### src/rtl/sccb_write_scheduler.sv
`default_nettype none
// ============================================================================
// Module      : sccb_write_scheduler
// Description : Round-robin scheduler that shares one SCCB write engine
//               between the boot sequencer (port 0) and runtime tuning
//               (port 1), with NACK retry, watchdog and post-write settle.
// Revision    : 1.0 - initial release
// ============================================================================
module sccb_write_scheduler #(
    parameter int         GAP_CYC          = 100,
    parameter int         RESET_SETTLE_CYC = 100000,
    parameter int         TIMEOUT_CYC      = 100000,
    parameter int         MAX_RETRY        = 2,
    parameter logic [7:0] COM7_ADDR        = 8'h12
) (
    input  logic        clk,
    input  logic        rst_n,
    input  logic [1:0]  req_valid,
    output logic [1:0]  req_ready,
    input  logic [15:0] req_wr0,
    input  logic [15:0] req_wr1,
    output logic [1:0]  rsp_valid,
    output logic        rsp_err,
    output logic        rsp_timeout,
    output logic        eng_start,
    output logic [7:0]  eng_addr,
    output logic [7:0]  eng_data,
    output logic        eng_abort,
    input  logic        eng_done,
    input  logic        eng_nack,
    output logic        busy,
    output logic [7:0]  err_count
);

    localparam logic [19:0] c_gap_last     = 20'(GAP_CYC - 1);
    localparam logic [19:0] c_settle_last  = 20'(RESET_SETTLE_CYC - 1);
    localparam logic [19:0] c_timeout_last = 20'(TIMEOUT_CYC - 1);
    localparam logic [2:0]  c_max_retry    = 3'(MAX_RETRY);

    typedef enum logic [2:0] {
        S_IDLE    = 3'd0,
        S_ISSUE   = 3'd1,
        S_WAIT    = 3'd2,
        S_SETTLE  = 3'd3,
        S_RESPOND = 3'd4
    } state_t;

    state_t      r_state,      w_state_nxt;
    logic [19:0] r_cnt,        w_cnt_nxt;
    logic [2:0]  r_retry,      w_retry_nxt;
    logic        r_last_grant, w_last_grant_nxt;
    logic        r_grant,      w_grant_nxt;
    logic [7:0]  r_addr,       w_addr_nxt;
    logic [7:0]  r_data,       w_data_nxt;
    logic        r_fail,       w_fail_nxt;
    logic        r_timeout,    w_timeout_nxt;
    logic [7:0]  r_err_count,  w_err_count_nxt;
    logic [1:0]  r_req_seen;

    logic [1:0]  w_cand;
    logic        w_pick;
    logic [15:0] w_word;
    logic [19:0] w_settle_last;

    logic [1:0]  w_req_ready;
    logic [1:0]  w_rsp_valid;
    logic        w_rsp_err;
    logic        w_rsp_timeout;
    logic        w_eng_start;
    logic        w_eng_abort;

    // A request is eligible only once it has been seen for a full cycle, so a
    // valid that drops before the accept cycle is never latched.
    assign w_cand = r_req_seen & req_valid;
    assign w_pick = (w_cand == 2'b11) ? ~r_last_grant : w_cand[1];
    assign w_word = w_pick ? req_wr1 : req_wr0;

    // Only a successful COM7 soft reset earns the long settle window.
    assign w_settle_last = (!r_fail && (r_addr == COM7_ADDR) && r_data[7])
                         ? c_settle_last : c_gap_last;

    always_ff @(posedge clk or negedge rst_n) begin
        if (!rst_n) begin
            r_state      <= S_IDLE;
            r_cnt        <= '0;
            r_retry      <= '0;
            r_last_grant <= 1'b1;
            r_grant      <= 1'b0;
            r_addr       <= '0;
            r_data       <= '0;
            r_fail       <= 1'b0;
            r_timeout    <= 1'b0;
            r_err_count  <= '0;
            r_req_seen   <= '0;
        end else begin
            r_state      <= w_state_nxt;
            r_cnt        <= w_cnt_nxt;
            r_retry      <= w_retry_nxt;
            r_last_grant <= w_last_grant_nxt;
            r_grant      <= w_grant_nxt;
            r_addr       <= w_addr_nxt;
            r_data       <= w_data_nxt;
            r_fail       <= w_fail_nxt;
            r_timeout    <= w_timeout_nxt;
            r_err_count  <= w_err_count_nxt;
            r_req_seen   <= req_valid;
        end
    end

    always_comb begin
        w_state_nxt      = r_state;
        w_cnt_nxt        = r_cnt;
        w_retry_nxt      = r_retry;
        w_last_grant_nxt = r_last_grant;
        w_grant_nxt      = r_grant;
        w_addr_nxt       = r_addr;
        w_data_nxt       = r_data;
        w_fail_nxt       = r_fail;
        w_timeout_nxt    = r_timeout;
        w_err_count_nxt  = r_err_count;
        w_req_ready      = 2'b00;
        w_rsp_valid      = 2'b00;
        w_rsp_err        = 1'b0;
        w_rsp_timeout    = 1'b0;
        w_eng_start      = 1'b0;
        w_eng_abort      = 1'b0;

        case (r_state)
            S_IDLE: begin
                if (|w_cand) begin
                    w_req_ready      = w_pick ? 2'b10 : 2'b01;
                    w_addr_nxt       = w_word[15:8];
                    w_data_nxt       = w_word[7:0];
                    w_grant_nxt      = w_pick;
                    w_last_grant_nxt = w_pick;
                    w_retry_nxt      = '0;
                    w_state_nxt      = S_ISSUE;
                end
            end

            S_ISSUE: begin
                w_eng_start = 1'b1;
                w_cnt_nxt   = '0;
                w_state_nxt = S_WAIT;
            end

            S_WAIT: begin
                w_cnt_nxt = r_cnt + 20'd1;
                // eng_done takes priority over a coincident watchdog expiry.
                if (eng_done) begin
                    if (!eng_nack) begin
                        w_fail_nxt    = 1'b0;
                        w_timeout_nxt = 1'b0;
                        w_cnt_nxt     = '0;
                        w_state_nxt   = S_SETTLE;
                    end else if (r_retry < c_max_retry) begin
                        w_retry_nxt = r_retry + 3'd1;
                        w_state_nxt = S_ISSUE;
                    end else begin
                        w_fail_nxt    = 1'b1;
                        w_timeout_nxt = 1'b0;
                        w_cnt_nxt     = '0;
                        w_state_nxt   = S_SETTLE;
                    end
                end else if (r_cnt == c_timeout_last) begin
                    w_eng_abort   = 1'b1;
                    w_fail_nxt    = 1'b1;
                    w_timeout_nxt = 1'b1;
                    w_cnt_nxt     = '0;
                    w_state_nxt   = S_SETTLE;
                end
            end

            S_SETTLE: begin
                if (r_cnt == w_settle_last) begin
                    w_cnt_nxt   = '0;
                    w_state_nxt = S_RESPOND;
                end else begin
                    w_cnt_nxt = r_cnt + 20'd1;
                end
            end

            S_RESPOND: begin
                w_rsp_valid   = r_grant ? 2'b10 : 2'b01;
                w_rsp_err     = r_fail;
                w_rsp_timeout = r_timeout;
                if (r_fail && (r_err_count != 8'hFF)) begin
                    w_err_count_nxt = r_err_count + 8'd1;
                end
                w_state_nxt = S_IDLE;
            end

            default: begin
                w_state_nxt = S_IDLE;
            end
        endcase
    end

    assign req_ready   = w_req_ready;
    assign rsp_valid   = w_rsp_valid;
    assign rsp_err     = w_rsp_err;
    assign rsp_timeout = w_rsp_timeout;
    assign eng_start   = w_eng_start;
    assign eng_abort   = w_eng_abort;
    assign eng_addr    = r_addr;
    assign eng_data    = r_data;
    assign busy        = (r_state != S_IDLE);
    assign err_count   = r_err_count;

endmodule
`default_nettype wire
### config.mk
export PLATFORM = asap7
export DESIGN_NAME = sccb_write_scheduler
export DESIGN_NICKNAME = d
export VERILOG_FILES = /design/src/rtl/sccb_write_scheduler.sv
export SDC_FILE = /design/constraint.sdc
export NUM_CORES = 1
export LEC_CHECK = 0
export ABC_AREA = 1
export BUFFER_PORTS_ARGS = -buffer_cell BUFx4_ASAP7_75t_R
export CAP_MARGIN = 20
export CORE_ASPECT_RATIO = 1.5
export CORE_MARGIN = 0.75
export CORE_UTILIZATION = 50
export CORNER = BC
export DETAILED_ROUTE_END_ITERATION = 16
export PLACE_DENSITY = 0.85
export SKIP_CTS_REPAIR_TIMING = 1
export SLEW_MARGIN = 5
export SYNTH_ARGS = -nofsm -noshare
export SYNTH_HDL_FRONTEND = slang
export SYNTH_SLANG_ARGS = --single-unit
### constraint.sdc
# times in ps, capacitances in fF
create_clock -name clk -period 290 [get_ports clk]
set_input_delay 14.5 -clock clk [delete_from_list [all_inputs] [get_ports clk]]
set_output_delay 14.5 -clock clk [all_outputs]
set_load 0.5 [all_outputs]
# Word level (Yosys, flattened, before mapping)
# Cells that the tools add are included.
[classes] add_sub_neg=3 mul=0 div_mod_pow=0 magnitude_cmp=1 eq_ne=16 shifts=0 mux=39 bitwise=2 n_reduce_logical=15
[op_table] operator="2-to-1 mux 20 bit" n=5
[op_table] operator="case mux 20 bit (3 select lines)" n=1
[op_table] operator="2-to-1 mux 3 bit" n=8
[op_table] operator="adder 20 x 1 -> 20 bit (second input constant)" n=1
[op_table] operator="equality test 20 x 17 -> 1 bit" n=1
[op_table] operator="equality test 20 x 17 -> 1 bit (second input constant)" n=1
[op_table] operator="2-to-1 mux 17 bit" n=1
[op_table] operator="2-to-1 mux 16 bit" n=1
[op_table] operator="2-to-1 mux 1 bit" n=14
[op_table] operator="2-to-1 mux 2 bit" n=7
[op_table] operator="case mux 3 bit (4 select lines)" n=1
[op_table] operator="inequality test 2 bit (second input constant)" n=5
[op_table] operator="adder 8 x 1 -> 8 bit (second input constant)" n=1
[op_table] operator="equality test 8 x 5 -> 1 bit (second input constant)" n=1
[op_table] operator="inequality test 8 bit (second input constant)" n=1
[op_table] operator="equality test 3 x 2 -> 1 bit (second input constant)" n=2
[op_table] operator="inequality test 3 bit (second input constant)" n=2
[op_table] operator="case mux 3 bit (2 select lines)" n=1
[op_table] operator="AND reduction 3 bit" n=2
[op_table] operator="nonzero test 3 bit" n=2
[op_table] operator="AND reduction 5 bit" n=1
[op_table] operator="AND reduction 2 bit" n=2
[op_table] operator="nonzero test 2 bit" n=2
[op_table] operator="adder 3 x 1 -> 3 bit (second input constant)" n=1
[op_table] operator="other kinds (10)" n=12
[word_totals] ff_bits=56 latch_bits=0 mem_bits_rw=0 romBits=0 input_bits=38 output_inout_bits=33 elab_cells=87 mem_count=0

# Logic depth before layout (Yosys ltp)
# Gate-level depths: netlist of the first run.
[depth] word_depth=7 ltp_mapped=10 mapped_depth_nobuf=9

# Worst setup path after synthesis of the first run
# Ideal clock, no wire load.
[synth_path] path_kind="reg2reg" from="reg r_cnt[0]" to="reg r_cnt[15]" setup_ps=15.0 t_arrival_ps=186.2 required_ps=275.0 setup_slack_ps=88.7 path_stages_with_launch=7 path_buffers=0 period_less_slack_ps=201.3 path_cell_list="DFFASRHQNx1 NOR2x2 NAND2x2 NOR3x2 NAND3x2 XOR2x2 OAI21x1"
[synth_via] elab_chain_cells=5 elab_cells_between_ends=9 cone_classes="1 x add/sub; 2 x eq/ne; 6 x mux"
[synth_rtl] item="start: declaration" line_no="49" rtl="logic [19:0] r_cnt, w_cnt_nxt;"
[synth_rtl] item="start signal: assignment" line_no="97" rtl="r_cnt <= w_cnt_nxt;"
[synth_rtl] item="adder 20 x 1 -> 20 bit" line_no="148, 179"
[synth_rtl] item="2-to-1 mux 20 bit" line_no="156" rtl="end else if (r_retry < c_max_retry) begin"
[synth_rtl] item="2-to-1 mux 20 bit" line_no="151" rtl="if (!eng_nack) begin"
[synth_rtl] item="2-to-1 mux 20 bit" line_no="150" rtl="if (eng_done) begin"
[synth_rtl] item="case mux 20 bit (3 select lines) (*)" line_no="128" rtl="case (r_state)"
# Every way passes the cells marked *; elsewhere a longest branch is shown, timed or not.
# A chain may end at the register's enable or synchronous reset.

# Worst setup path after layout of the first run
[layout_path] from="reg r_state[1]" to="out req_ready[0]"
[layout_via] elab_chain_cells=2
[layout_rtl] item="start: declaration" line_no="48" rtl="state_t r_state, w_state_nxt;"
[layout_rtl] item="start signal: assignment" line_no="96" rtl="r_state <= w_state_nxt;"
[layout_rtl] item="logical NOT 3 bit" line_no="128"
[layout_rtl] item="2-to-1 mux 2 bit" line_no="128"
[layout_rtl] item="end: declaration" line_no="19" rtl="output logic [1:0] req_ready,"
# No other way between the ends.

==> summary.md, run 1 <==
| Metric | Value |
|---|---|
| Sink Count | 56 |
| Starting Density | 50.86% |
| Placement row count | 45 |
| Setup TNS | 0 ps |
| Finished Cell Area | 67.45 um2 |
| R2R Path End | r_cnt[2]$_DFFE_PN0P_ |
| Pint | 0.6697 mW |
| LEAKAGE | 33.63 nW |
| Final Cycle Share | 87.54% |
| Final setup fails | 0 |
| Count of different cell masters after synthesis | 31 |
| CP arrival | 239 ps |
| DRT Wirelength | 1.053 mm |
| Crit path max-delay cell type | DFFASRHQNx1 |
| Required @ worst endpoint | 276 ps |
| Flop-to-flop setup slack | 44 ps |
| Seq pwr share | 37.3% |
| Post-synthesis sequential area ratio | 42.13% |
| Top FF cell, synth | DFFASRHQNx1 |
| Clock latency at the later pin of the worst-skew pair | 45 ps |
| Final Max Tran Viols | 0 |
| Crit path to | req_ready[0] |
| Post-synth ARST share | 100.0% |
| Post-synthesis xor/xnor area fraction | 5.093% |
| Die Area | 133.7 um2 |
| Gp weighted congestion | 0.5581 |
| Die boundary height | 13.79 um |
| Pwr Density | 16440 nW/um2 |
| Gr ovfl total | 0 |
| Comb power frac | 50.8% |
| Worst-path cell chain | INVx1 -> NOR2x1 -> INVx3 -> NOR2x1 -> AND2x2 -> BUFx4 |
| Post-synthesis simple-gate area fraction | 27.23% |
| Total GRT Usage | 8.734% |
| Clock group share of total power | 11.9% |
| Diodes inserted | 0 |
| Most used cell, CP | NOR2x1 |
| Die Wd | 9.696 um |
| R2R depth | 9 |
| Origin of the critical flop-to-flop path | r_cnt[6]$_DFFE_PN0P_ |
| Crit. path cell count | 6 |
| CP Max Fanout | 17 |
| RSZ-0062 raised after global routing | false |
| Multi-input gate area | 25.25 um2 |
| Nets | 594 |
| Sw Pwr | 0.4394 mW |
| Area Growth Syn to Fin | 33.86% |
| Max VDD drop | 0.005427 V |
| DP Area | 61.91 um2 |
| Slew @ Worst Pin | 107.4 ps |
| Yosys reg bits | 56 |
| Avg Cell Area, Syn | 0.1392 um2 |
| Post-Place Cells | 571 |
| Max Freq | 3939 MHz |
| Compound-Gate Fraction of Synth Area | 17.80% |
| Adder-cell share of the synthesized area | 0% |
| WS Path Type | reg2out |
| Vias/cell | 5.964 |
| Register area | 21.23 um2 |
| Mapped cell area | 50.39 um2 |
| Vias in the first global route | 3485 |
| Crit. Startpoint | r_state[1]$_DFFE_PN0P_ |
| Pin count of the biggest net entering global routing | 57 |
| CTS tree | built |
| Top Family by Delay on Critical Path | simple AND/OR/NAND/NOR gates |
| Worst setup EP type | primary output |
| Min Hold Slack | 1.127 ps |
| CTS buffer count | 5 |
| Final total power | 1.109 mW |
| Worst hold path class | in2reg |
| Max-Cap Viols | 0 |
| Final Hold Fails | 0 |
| Worst Path Buf+Inv | 3 |
| Min Clock Period, post-route | 253.9 ps |
| # DRC | 0 |
| Initial DRC Count | 97 |
| CP max stage delay | 61 ps |
| Post-Syn Instances | 362 |
| Filler cells | 458 |
| DP Worst Slack | 50.56 ps |
| Sw Ratio | 39.61% |
| PortBufs | 70 |
| Relative slew slack | 66.44% |
| Clock root buffer | BUFx4 |
| Worst setup margin | 36.14 ps |
| Top-Level Pins | 71 |
| Area of the core | 99.07 um2 |
| Routed Antenna Nets | 0 |
| Routed wire per std cell | 1.633 um |
| Final Util | 68.08% |
| Clock-pin slew on the worst setup and hold paths | 23 ps |
| Warnings from Yosys | 1 |
| Share of cells above drive strength 1 | 34.23% |
| First-pass GRT wire length | 1.550 mm |
| Largest family of logic cells by synthesized area | simple AND/OR/NAND/NOR gates |
| H-tree Lvls | 2 |
| Clk buf depth | 2 |
| CP Launch Type | flop |
| Setup Skew | 3.839 ps |
| Non-filler cells, final | 645 |
| DR vias | 3847 |
| Status | finished, final reports clean |
| Detailed Place HPWL | 719.3 um |
| Drt pass-1 iters | 4 |
## registers in the layout, indices dropped and copies added, names as in the netlist
name	cells
r_retry	3
r_last_grant	1
eng_addr	8
r_fail	1
err_count	8
r_req_seen	2
r_grant	1
r_state	3
r_cnt	20
r_timeout	1
eng_data	8
## logic make-up after synthesis
kind of cell              Yosys count
buffers and inverters              72
other                               1
DFF                                56
xor gates and xnor gates           16
and+or+nand+nor                   141
AOI/OAI and AO/OA                  76
## final cells by class
cell class	count	area share, %
tie	56	3.632
sequential	56	31.47
timing repair buffer	142	18.55
clock buffer	5	0.7566
tap	90	3.891
inverter	62	4.150
clock inverter	1	0.1081
multi-input combinational	233	37.44
## cell usage after synthesis (2+ instances only)
| cell | number | area, um2 |
|---|---|---|
| INVx1 | 59 | 2.581 |
| DFFASRHQNx1 | 56 | 21.23 |
| NAND2x1 | 51 | 4.461 |
| NOR2x1 | 51 | 4.461 |
| OAI21x1 | 37 | 4.316 |
| AO221x1 | 16 | 2.333 |
| XOR2x2 | 15 | 2.406 |
| AO21x1 | 12 | 1.050 |
| AND2x2 | 11 | 0.9623 |
| AOI21x1 | 10 | 1.166 |
| AND3x1 | 7 | 0.6124 |
| NAND3x1 | 5 | 0.8019 |
| BUFx6f | 4 | 0.5832 |
| NAND2x2 | 4 | 0.5832 |
| BUFx2 | 3 | 0.2187 |
| BUFx3 | 3 | 0.2624 |
| NOR2x2 | 3 | 0.4374 |
| AND4x1 | 2 | 0.2041 |
## per-layer routing
metal	part of all wire (%)	wire, um	global-route usage, %	up-vias
M5	3.2	34	2.582	0
M3	59	618	20.62	240
M7	0	0	0	-
M6	0	0	0	0
M4	8.1	85	2.564	46
M1	-	-	-	1472
M2	30	315	16.21	2089
## worst min-delay path by stage
stage / start / end / slack, ps / depth (start not counted)
floorplan: rst_n / r_last_grant$_DFFE_PN1P_ / -11 / 0
global route: req_wr1[12] / eng_addr[4]$_DFFE_PN0P_ / 0.01 / 3
CTS: req_valid[1] / r_req_seen[1]$_DFF_PN0_ / -28 / 1
global placement: req_valid[1] / r_req_seen[1]$_DFF_PN0_ / 21 / 1
detailed placement: req_valid[1] / r_req_seen[1]$_DFF_PN0_ / 22 / 1
finish: eng_nack / r_fail$_DFFE_PN0P_ / 1 / 4
## tightest hold or removal path, cell delays in order
cell	delay [ps]
BUFx4	16
NOR2x1	8
NOR2x1	8
AO21x1	13
## power by group through the flow
stage / Combinational, mW / Sequential, mW / Clock (mW)
after floorplan: 0.358 / 0.408 / 0
after global placement: 0.480 / 0.416 / 0
final: 0.563 / 0.414 / 0.132
after CTS: 0.488 / 0.411 / 0.135
after global routing: 0.587 / 0.418 / 0.142
after detailed placement: 0.486 / 0.418 / 0
## placed cells by master, fill, tap and decap left out
master	n
BUFx4	75
BUFx2	68
INVx1	59
DFFASRHQNx1	56
TIEHIx1	56
NAND2x1	51
NOR2x1	51
OAI21x1	37
AO221x1	16
XOR2x2	15
AO21x1	12
AND2x2	11
AOI21x1	10
AND3x1	7
NAND3x1	5
NAND2x2	4
NOR2x2	3
BUFx3	3
INVx3	2
AND4x1	2
INVx2	1
OR2x2	1
INVx4	1
NOR3x1	1
AND2x4	1
NOR3x2	1
XNOR2x2	1
NAND3x2	1
OR4x1	1
OA21x2	1
AND5x1	1
BUFx6f	1
No activity file was read; power rests on OpenSTA's default activity.
==> run 2: changes to the inputs <==
CORE_UTILIZATION = 40   (was 50)
PLACE_DENSITY = 0.73   (was 0.85)
==> run 2 against run 1 <==
Net effect: wire length decreased by 6.6%; fmax grew 0.14%; via count fell by 4.1%; clock-buffer cell count is 1 higher; hold slack got worse by 0.46 ps; critical path depth unchanged; cell area increased by 0.35%; critical path type unchanged; largest cell class unchanged; highest routed layer unchanged.
==> summary.md, run 2 (synthesis results as in run 1) <==
| Metric | Value |
|---|---|
| R2R depth | 9 |
| CP Launch Type | flop |
| Required @ worst endpoint | 276 ps |
| DP Area | 62.26 um2 |
| Filler cells | 624 |
| Final Max Tran Viols | 0 |
| DR vias | 3691 |
| Clock root buffer | BUFx4 |
| Finished Cell Area | 67.68 um2 |
| Placement row count | 50 |
| Nets | 589 |
| Setup Skew | 2.902 ps |
| CTS tree | built |
| Top-Level Pins | 71 |
| Relative slew slack | 68.06% |
| Setup TNS | 0 ps |
| WL M2 | 311 um |
| Final setup fails | 0 |
| Die boundary height | 15.25 um |
| Routed Antenna Nets | 0 |
| Initial DRC Count | 77 |
| Worst hold path class | in2reg |
| CTS buffer count | 5 |
| Drt pass-1 iters | 4 |
| Comb power frac | 49.5% |
| M4 routed WL | 72 um |
| LEAKAGE | 33.72 nW |
| H-tree Lvls | 2 |
| Final Cycle Share | 87.42% |
| Sw Pwr | 0.4337 mW |
| Detailed Place HPWL | 721.7 um |
| Seq pwr share | 36.4% |
| Max-Cap Viols | 0 |
| Final total power | 1.131 mW |
| WS Path Type | reg2out |
| Gp weighted congestion | 0.5513 |
| Sw Ratio | 38.35% |
| Crit path to | req_ready[0] |
| Pin count of the biggest net entering global routing | 57 |
| Clock-pin slew on the worst setup and hold paths | 22 ps |
| Max FFs per register | 20 |
| Vias/cell | 5.670 |
| Share of cells above drive strength 1 | 33.76% |
| PortBufs | 70 |
| Total GRT Usage | 7.361% |
| Gr ovfl total | 0 |
| Pwr Density | 16710 nW/um2 |
| Most common cell after layout, fill and taps aside | BUFx4 |
| Clock latency at the later pin of the worst-skew pair | 45 ps |
| Sink Count | 56 |
| Starting Density | 40.90% |
| Min Clock Period, post-route | 253.5 ps |
| Routed wire per std cell | 1.512 um |
| R2R Path End | r_cnt[17]$_DFFE_PN0P_ |
| Diodes inserted | 0 |
| CP arrival | 239 ps |
| Min Hold Slack | 0.6710 ps |
| Clock group share of total power | 14.1% |
| Biggest register | r_cnt |
| Die Wd | 10.66 um |
| Slew @ Worst Pin | 102.2 ps |
| Origin of the critical flop-to-flop path | r_cnt[2]$_DFFE_PN0P_ |
| Pint | 0.6971 mW |
| Clk buf depth | 2 |
| Worst setup EP type | primary output |
| Area Growth Syn to Fin | 34.32% |
| Status | finished, final reports clean |
| M3 wire len | 567 um |
| Crit. Startpoint | r_state[1]$_DFFE_PN0P_ |
| Commonest non-fill, non-tap cells in the layout | 75 x BUFx4, 63 x BUFx2, 59 x INVx1 |
| Flop-to-flop setup slack | 44 ps |
| DRT Wirelength | 984 um |
| RSZ-0062 raised after global routing | false |
| First-pass GRT wire length | 1.548 mm |
| CP Max Fanout | 17 |
| Area of the core | 123.2 um2 |
| Max Freq | 3945 MHz |
| Final Hold Fails | 0 |
| Max VDD drop | 0.005078 V |
| # DRC | 0 |
| Die Area | 162.6 um2 |
| Vias in the first global route | 3554 |
==> run 2: worst max-delay path: stages, from the launching register on <==
cell,delay [ps]
DFFASRHQNx1,61
INVx1,19
NOR2x1,17
INVx3,10
NOR2x1,18
AND2x2,34
BUFx4,29
==> run 2: layout make-up <==
type	instances	area, um2	area share [%]
clock buffer	6	0.7436	1.099
timing repair buffer	137	12.20	18.03
sequential	56	21.23	31.37
tie	56	2.449	3.619
inverter	62	2.799	4.136
tap	100	2.916	4.308
clock inverter	1	0.08748	0.1293
multi-input combinational	233	25.25	37.31
==> run 2: worst min path at each step <==
stage / startpoint / to / slack [ps] / cells past startpoint
5_1_grt: req_wr1[8] / eng_addr[0]$_DFFE_PN0P_ / -0.2 / 3
3_5_place_dp: req_valid[1] / r_req_seen[1]$_DFF_PN0_ / 22 / 1
6_report: eng_nack / r_fail$_DFFE_PN0P_ / 0.7 / 4
2_1_floorplan: rst_n / r_last_grant$_DFFE_PN1P_ / -11 / 0
4_1_cts: req_valid[1] / r_req_seen[1]$_DFF_PN0_ / -29 / 1
3_3_place_gp: req_valid[1] / r_req_seen[1]$_DFF_PN0_ / 22 / 1
==> run 2: power by group through the flow <==
stage               Sequential (mW)  Combinational [mW]  Clock [mW]
floorplan                     0.408               0.358           0
global placement              0.417               0.472           0
detailed placement            0.417               0.491           0
CTS                           0.411               0.492       0.163
global route                  0.416               0.587       0.169
finish                        0.411               0.560       0.160
==> run 2: routing by layer <==
layer / vias up / GRT usage [%] / part of all wire, %
M4: 41 / 2.251 / 7.3
M3: 190 / 16.95 / 58
M5: 0 / 2.302 / 3.4
M7: - / 0 / 0
M6: 0 / 0 / 0
M2: 1997 / 13.98 / 32
M1: 1463 / - / -
==> run 2: metrics by stage <==
step | cells | util [%] | setup WS (ps)
6_report | 651 | 54.93 | 36.48
5_1_grt | 651 | 54.93 | 29.17
4_1_cts | 588 | 51.21 | 37.79
3_5_place_dp | 581 | 50.53 | 49.55
3_3_place_gp | 580 | 50.37 | 47.24
2_1_floorplan | 417 | - | 88.73
==> run 3: changes to the inputs <==
--- a/config.mk
+++ b/config.mk
@@ -12,6 +12,6 @@
 export CORE_MARGIN = 0.75
-export CORE_UTILIZATION = 40
+export CORE_UTILIZATION = 48
 export CORNER = BC
 export DETAILED_ROUTE_END_ITERATION = 16
-export PLACE_DENSITY = 0.73
+export PLACE_DENSITY = 0.83
 export SKIP_CTS_REPAIR_TIMING = 1
--- a/constraint.sdc
+++ b/constraint.sdc
@@ -4,2 +4,2 @@
 set_output_delay 14.5 -clock clk [all_outputs]
-set_load 0.5 [all_outputs]
+set_load 1 [all_outputs]
==> run 3 against run 2 <==
Net effect: the flow now finishes with violations (hold timing); fmax up 3.7%; global-route usage increased by 0.91 points; via count is 0.87% higher; clock skew increased by 1.7 ps; first-iteration DRC count decreased by 17%; critical path depth fell by 1; sequential cell count unchanged; critical path type unchanged; largest cell class unchanged; highest routed layer unchanged.
==> summary.md, run 3 (synthesis results as in run 1) <==
| Metric | Value |
|---|---|
| Final total power | 1.147 mW |
| CP arrival | 230 ps |
| DR vias | 3723 |
| Die boundary height | 14.05 um |
| Global Route M2 Usage | 15.24% |
| Routed Antenna Nets | 0 |
| CTS tree | built |
| Detailed Place HPWL | 707.9 um |
| Final setup fails | 0 |
| H-tree Lvls | 2 |
| Worst Path Buf+Inv | 3 |
| Failing checks | hold timing |
| Pwr Density | 16830 nW/um2 |
| Crit path max-delay cell type | DFFASRHQNx1 |
| CTS buffer count | 5 |
| Vias/cell | 5.693 |
| Clk buf depth | 2 |
| Required @ worst endpoint | 276 ps |
| Placement row count | 46 |
| Share of cells above drive strength 1 | 35.05% |
| Worst hold path class | in2async |
| Flop-to-flop setup slack | 47 ps |
| Total GRT Usage | 8.272% |
| First-pass GRT wire length | 1.500 mm |
| Diodes inserted | 0 |
| Drt pass-1 iters | 4 |
| Most used cell, CP | NOR2x1 |
| WS Path Type | reg2out |
| Starting Density | 48.79% |
| RSZ-0062 raised after global routing | false |
| Min Clock Period, post-route | 244.4 ps |
| Area of the core | 103.3 um2 |
| CP Launch Type | flop |
| Gp weighted congestion | 0.5328 |
| Initial DRC Count | 64 |
| CP Max Fanout | 19 |
| Setup Skew | 4.567 ps |
| Filler cells | 516 |
| GRT Max-Usage Layer | M3 |
| Top Family by Delay on Critical Path | buffers and inverters |
| Sw Ratio | 38.88% |
| Clock latency at the later pin of the worst-skew pair | 46 ps |
| Routed wire per std cell | 1.526 um |
| Most common cell after layout, fill and taps aside | BUFx4 |
| Slew @ Worst Pin | 158.6 ps |
| Pint | 0.7013 mW |
| Clock-pin slew on the worst setup and hold paths | 24 ps |
| Gr ovfl total | 0 |
| Die Wd | 9.865 um |
| Max-Cap Viols | 0 |
| Relative slew slack | 50.42% |
| Max VDD drop | 0.005490 V |
| Top-Level Pins | 71 |
| Seq pwr share | 35.9% |
| Worst setup EP type | primary output |
| LEAKAGE | 34.12 nW |
| Final Max Tran Viols | 0 |
| Max Freq | 4092 MHz |
| Status | finished with violations |
| Area Growth Syn to Fin | 35.30% |
| DP Area | 61.97 um2 |
| Commonest non-fill, non-tap cells in the layout | 75 x BUFx4, 74 x BUFx2, 59 x INVx1 |
| DRT Wirelength | 998 um |
| Final Cycle Share | 84.27% |
| Pin count of the biggest net entering global routing | 57 |
| GR Layer Usage M3 | 19.67% |
| Clock group share of total power | 14.3% |
| Sw Pwr | 0.4462 mW |
| Final Hold Fails | 1 |
| Setup TNS | 0 ps |
| Clock root buffer | BUFx4 |
| Finished Cell Area | 68.18 um2 |
| # DRC | 0 |
| R2R depth | 9 |
| Origin of the critical flop-to-flop path | r_cnt[0]$_DFFE_PN0P_ |
| PortBufs | 70 |
| Nets | 599 |
| CP max stage delay | 61 ps |
| R2R Path End | r_cnt[19]$_DFFE_PN0P_ |
| Comb power frac | 49.8% |
| Min Hold Slack | -0.8435 ps |
| Worst-path cell chain | INVx1 -> NOR2x1 -> INVx3 -> NOR2x1 -> BUFx4 |
| M4 Usage GRT | 2.331% |
| Die Area | 138.6 um2 |
| Max FFs per register | 20 |
| Biggest register | r_cnt |
| Vias in the first global route | 3448 |
| Sink Count | 56 |
## run 3: metrics by stage
stage	setup slack, ps	util [%]	hold WS (ps)	instances
final	45.61	66.01	-0.8435	654
after CTS	44.97	60.86	-29.22	581
after global placement	48.84	59.85	21.41	572
after global routing	33.19	66.01	1.130	654
after detailed placement	49.68	59.99	21.47	573
after floorplan	88.73	-	-11.29	417
## run 3: power by group through the flow
stage,clock (mW),combinational [mW],sequential (mW)
3_3_place_gp,0,0.479,0.416
6_report,0.164,0.572,0.412
5_1_grt,0.174,0.598,0.417
3_5_place_dp,0,0.495,0.417
4_1_cts,0.166,0.496,0.411
2_1_floorplan,0,0.367,0.408
## run 3: final cells by class
type,count,area [um2],area share [%]
clock buffers,7,0.8165,1.198
clock inverters,1,0.07290,0.1069
inverters,62,2.799,4.106
multi-input cells,233,25.25,37.04
flip-flops and latches,56,21.23,31.14
well taps,92,2.683,3.935
tie cells,56,2.449,3.593
repair buffers,147,12.87,18.88
## run 3: worst min-delay path, cell delays in order
cell and delay, ps:
BUFx2 10, BUFx2 11, BUFx4 30
## run 3: metal layers
layer | part of all wire, % | routed length (um) | vias up
M7 | 0 | 0 | -
M6 | 0 | 0 | 0
M5 | 3.1 | 31 | 0
M4 | 6.5 | 65 | 41
M3 | 58 | 581 | 186
M2 | 32 | 319 | 2012
M1 | - | - | 1484
## run 3: worst max-delay path by stage
stage                                       from               endpoint  slack (ps)  cells after the start
after global placement      r_cnt[0]$_DFFE_PN0P_  r_cnt[19]$_DFFE_PN0P_          49                      8
after detailed placement    r_cnt[0]$_DFFE_PN0P_  r_cnt[19]$_DFFE_PN0P_          50                      9
after global routing      r_state[1]$_DFFE_PN0P_           req_ready[1]          33                      5
final                     r_state[1]$_DFFE_PN0P_           req_ready[1]          46                      5
after floorplan             r_cnt[0]$_DFFE_PN0P_  r_cnt[15]$_DFFE_PN0P_          89                      6
after CTS                   r_cnt[0]$_DFFE_PN0P_              eng_abort          45                      7
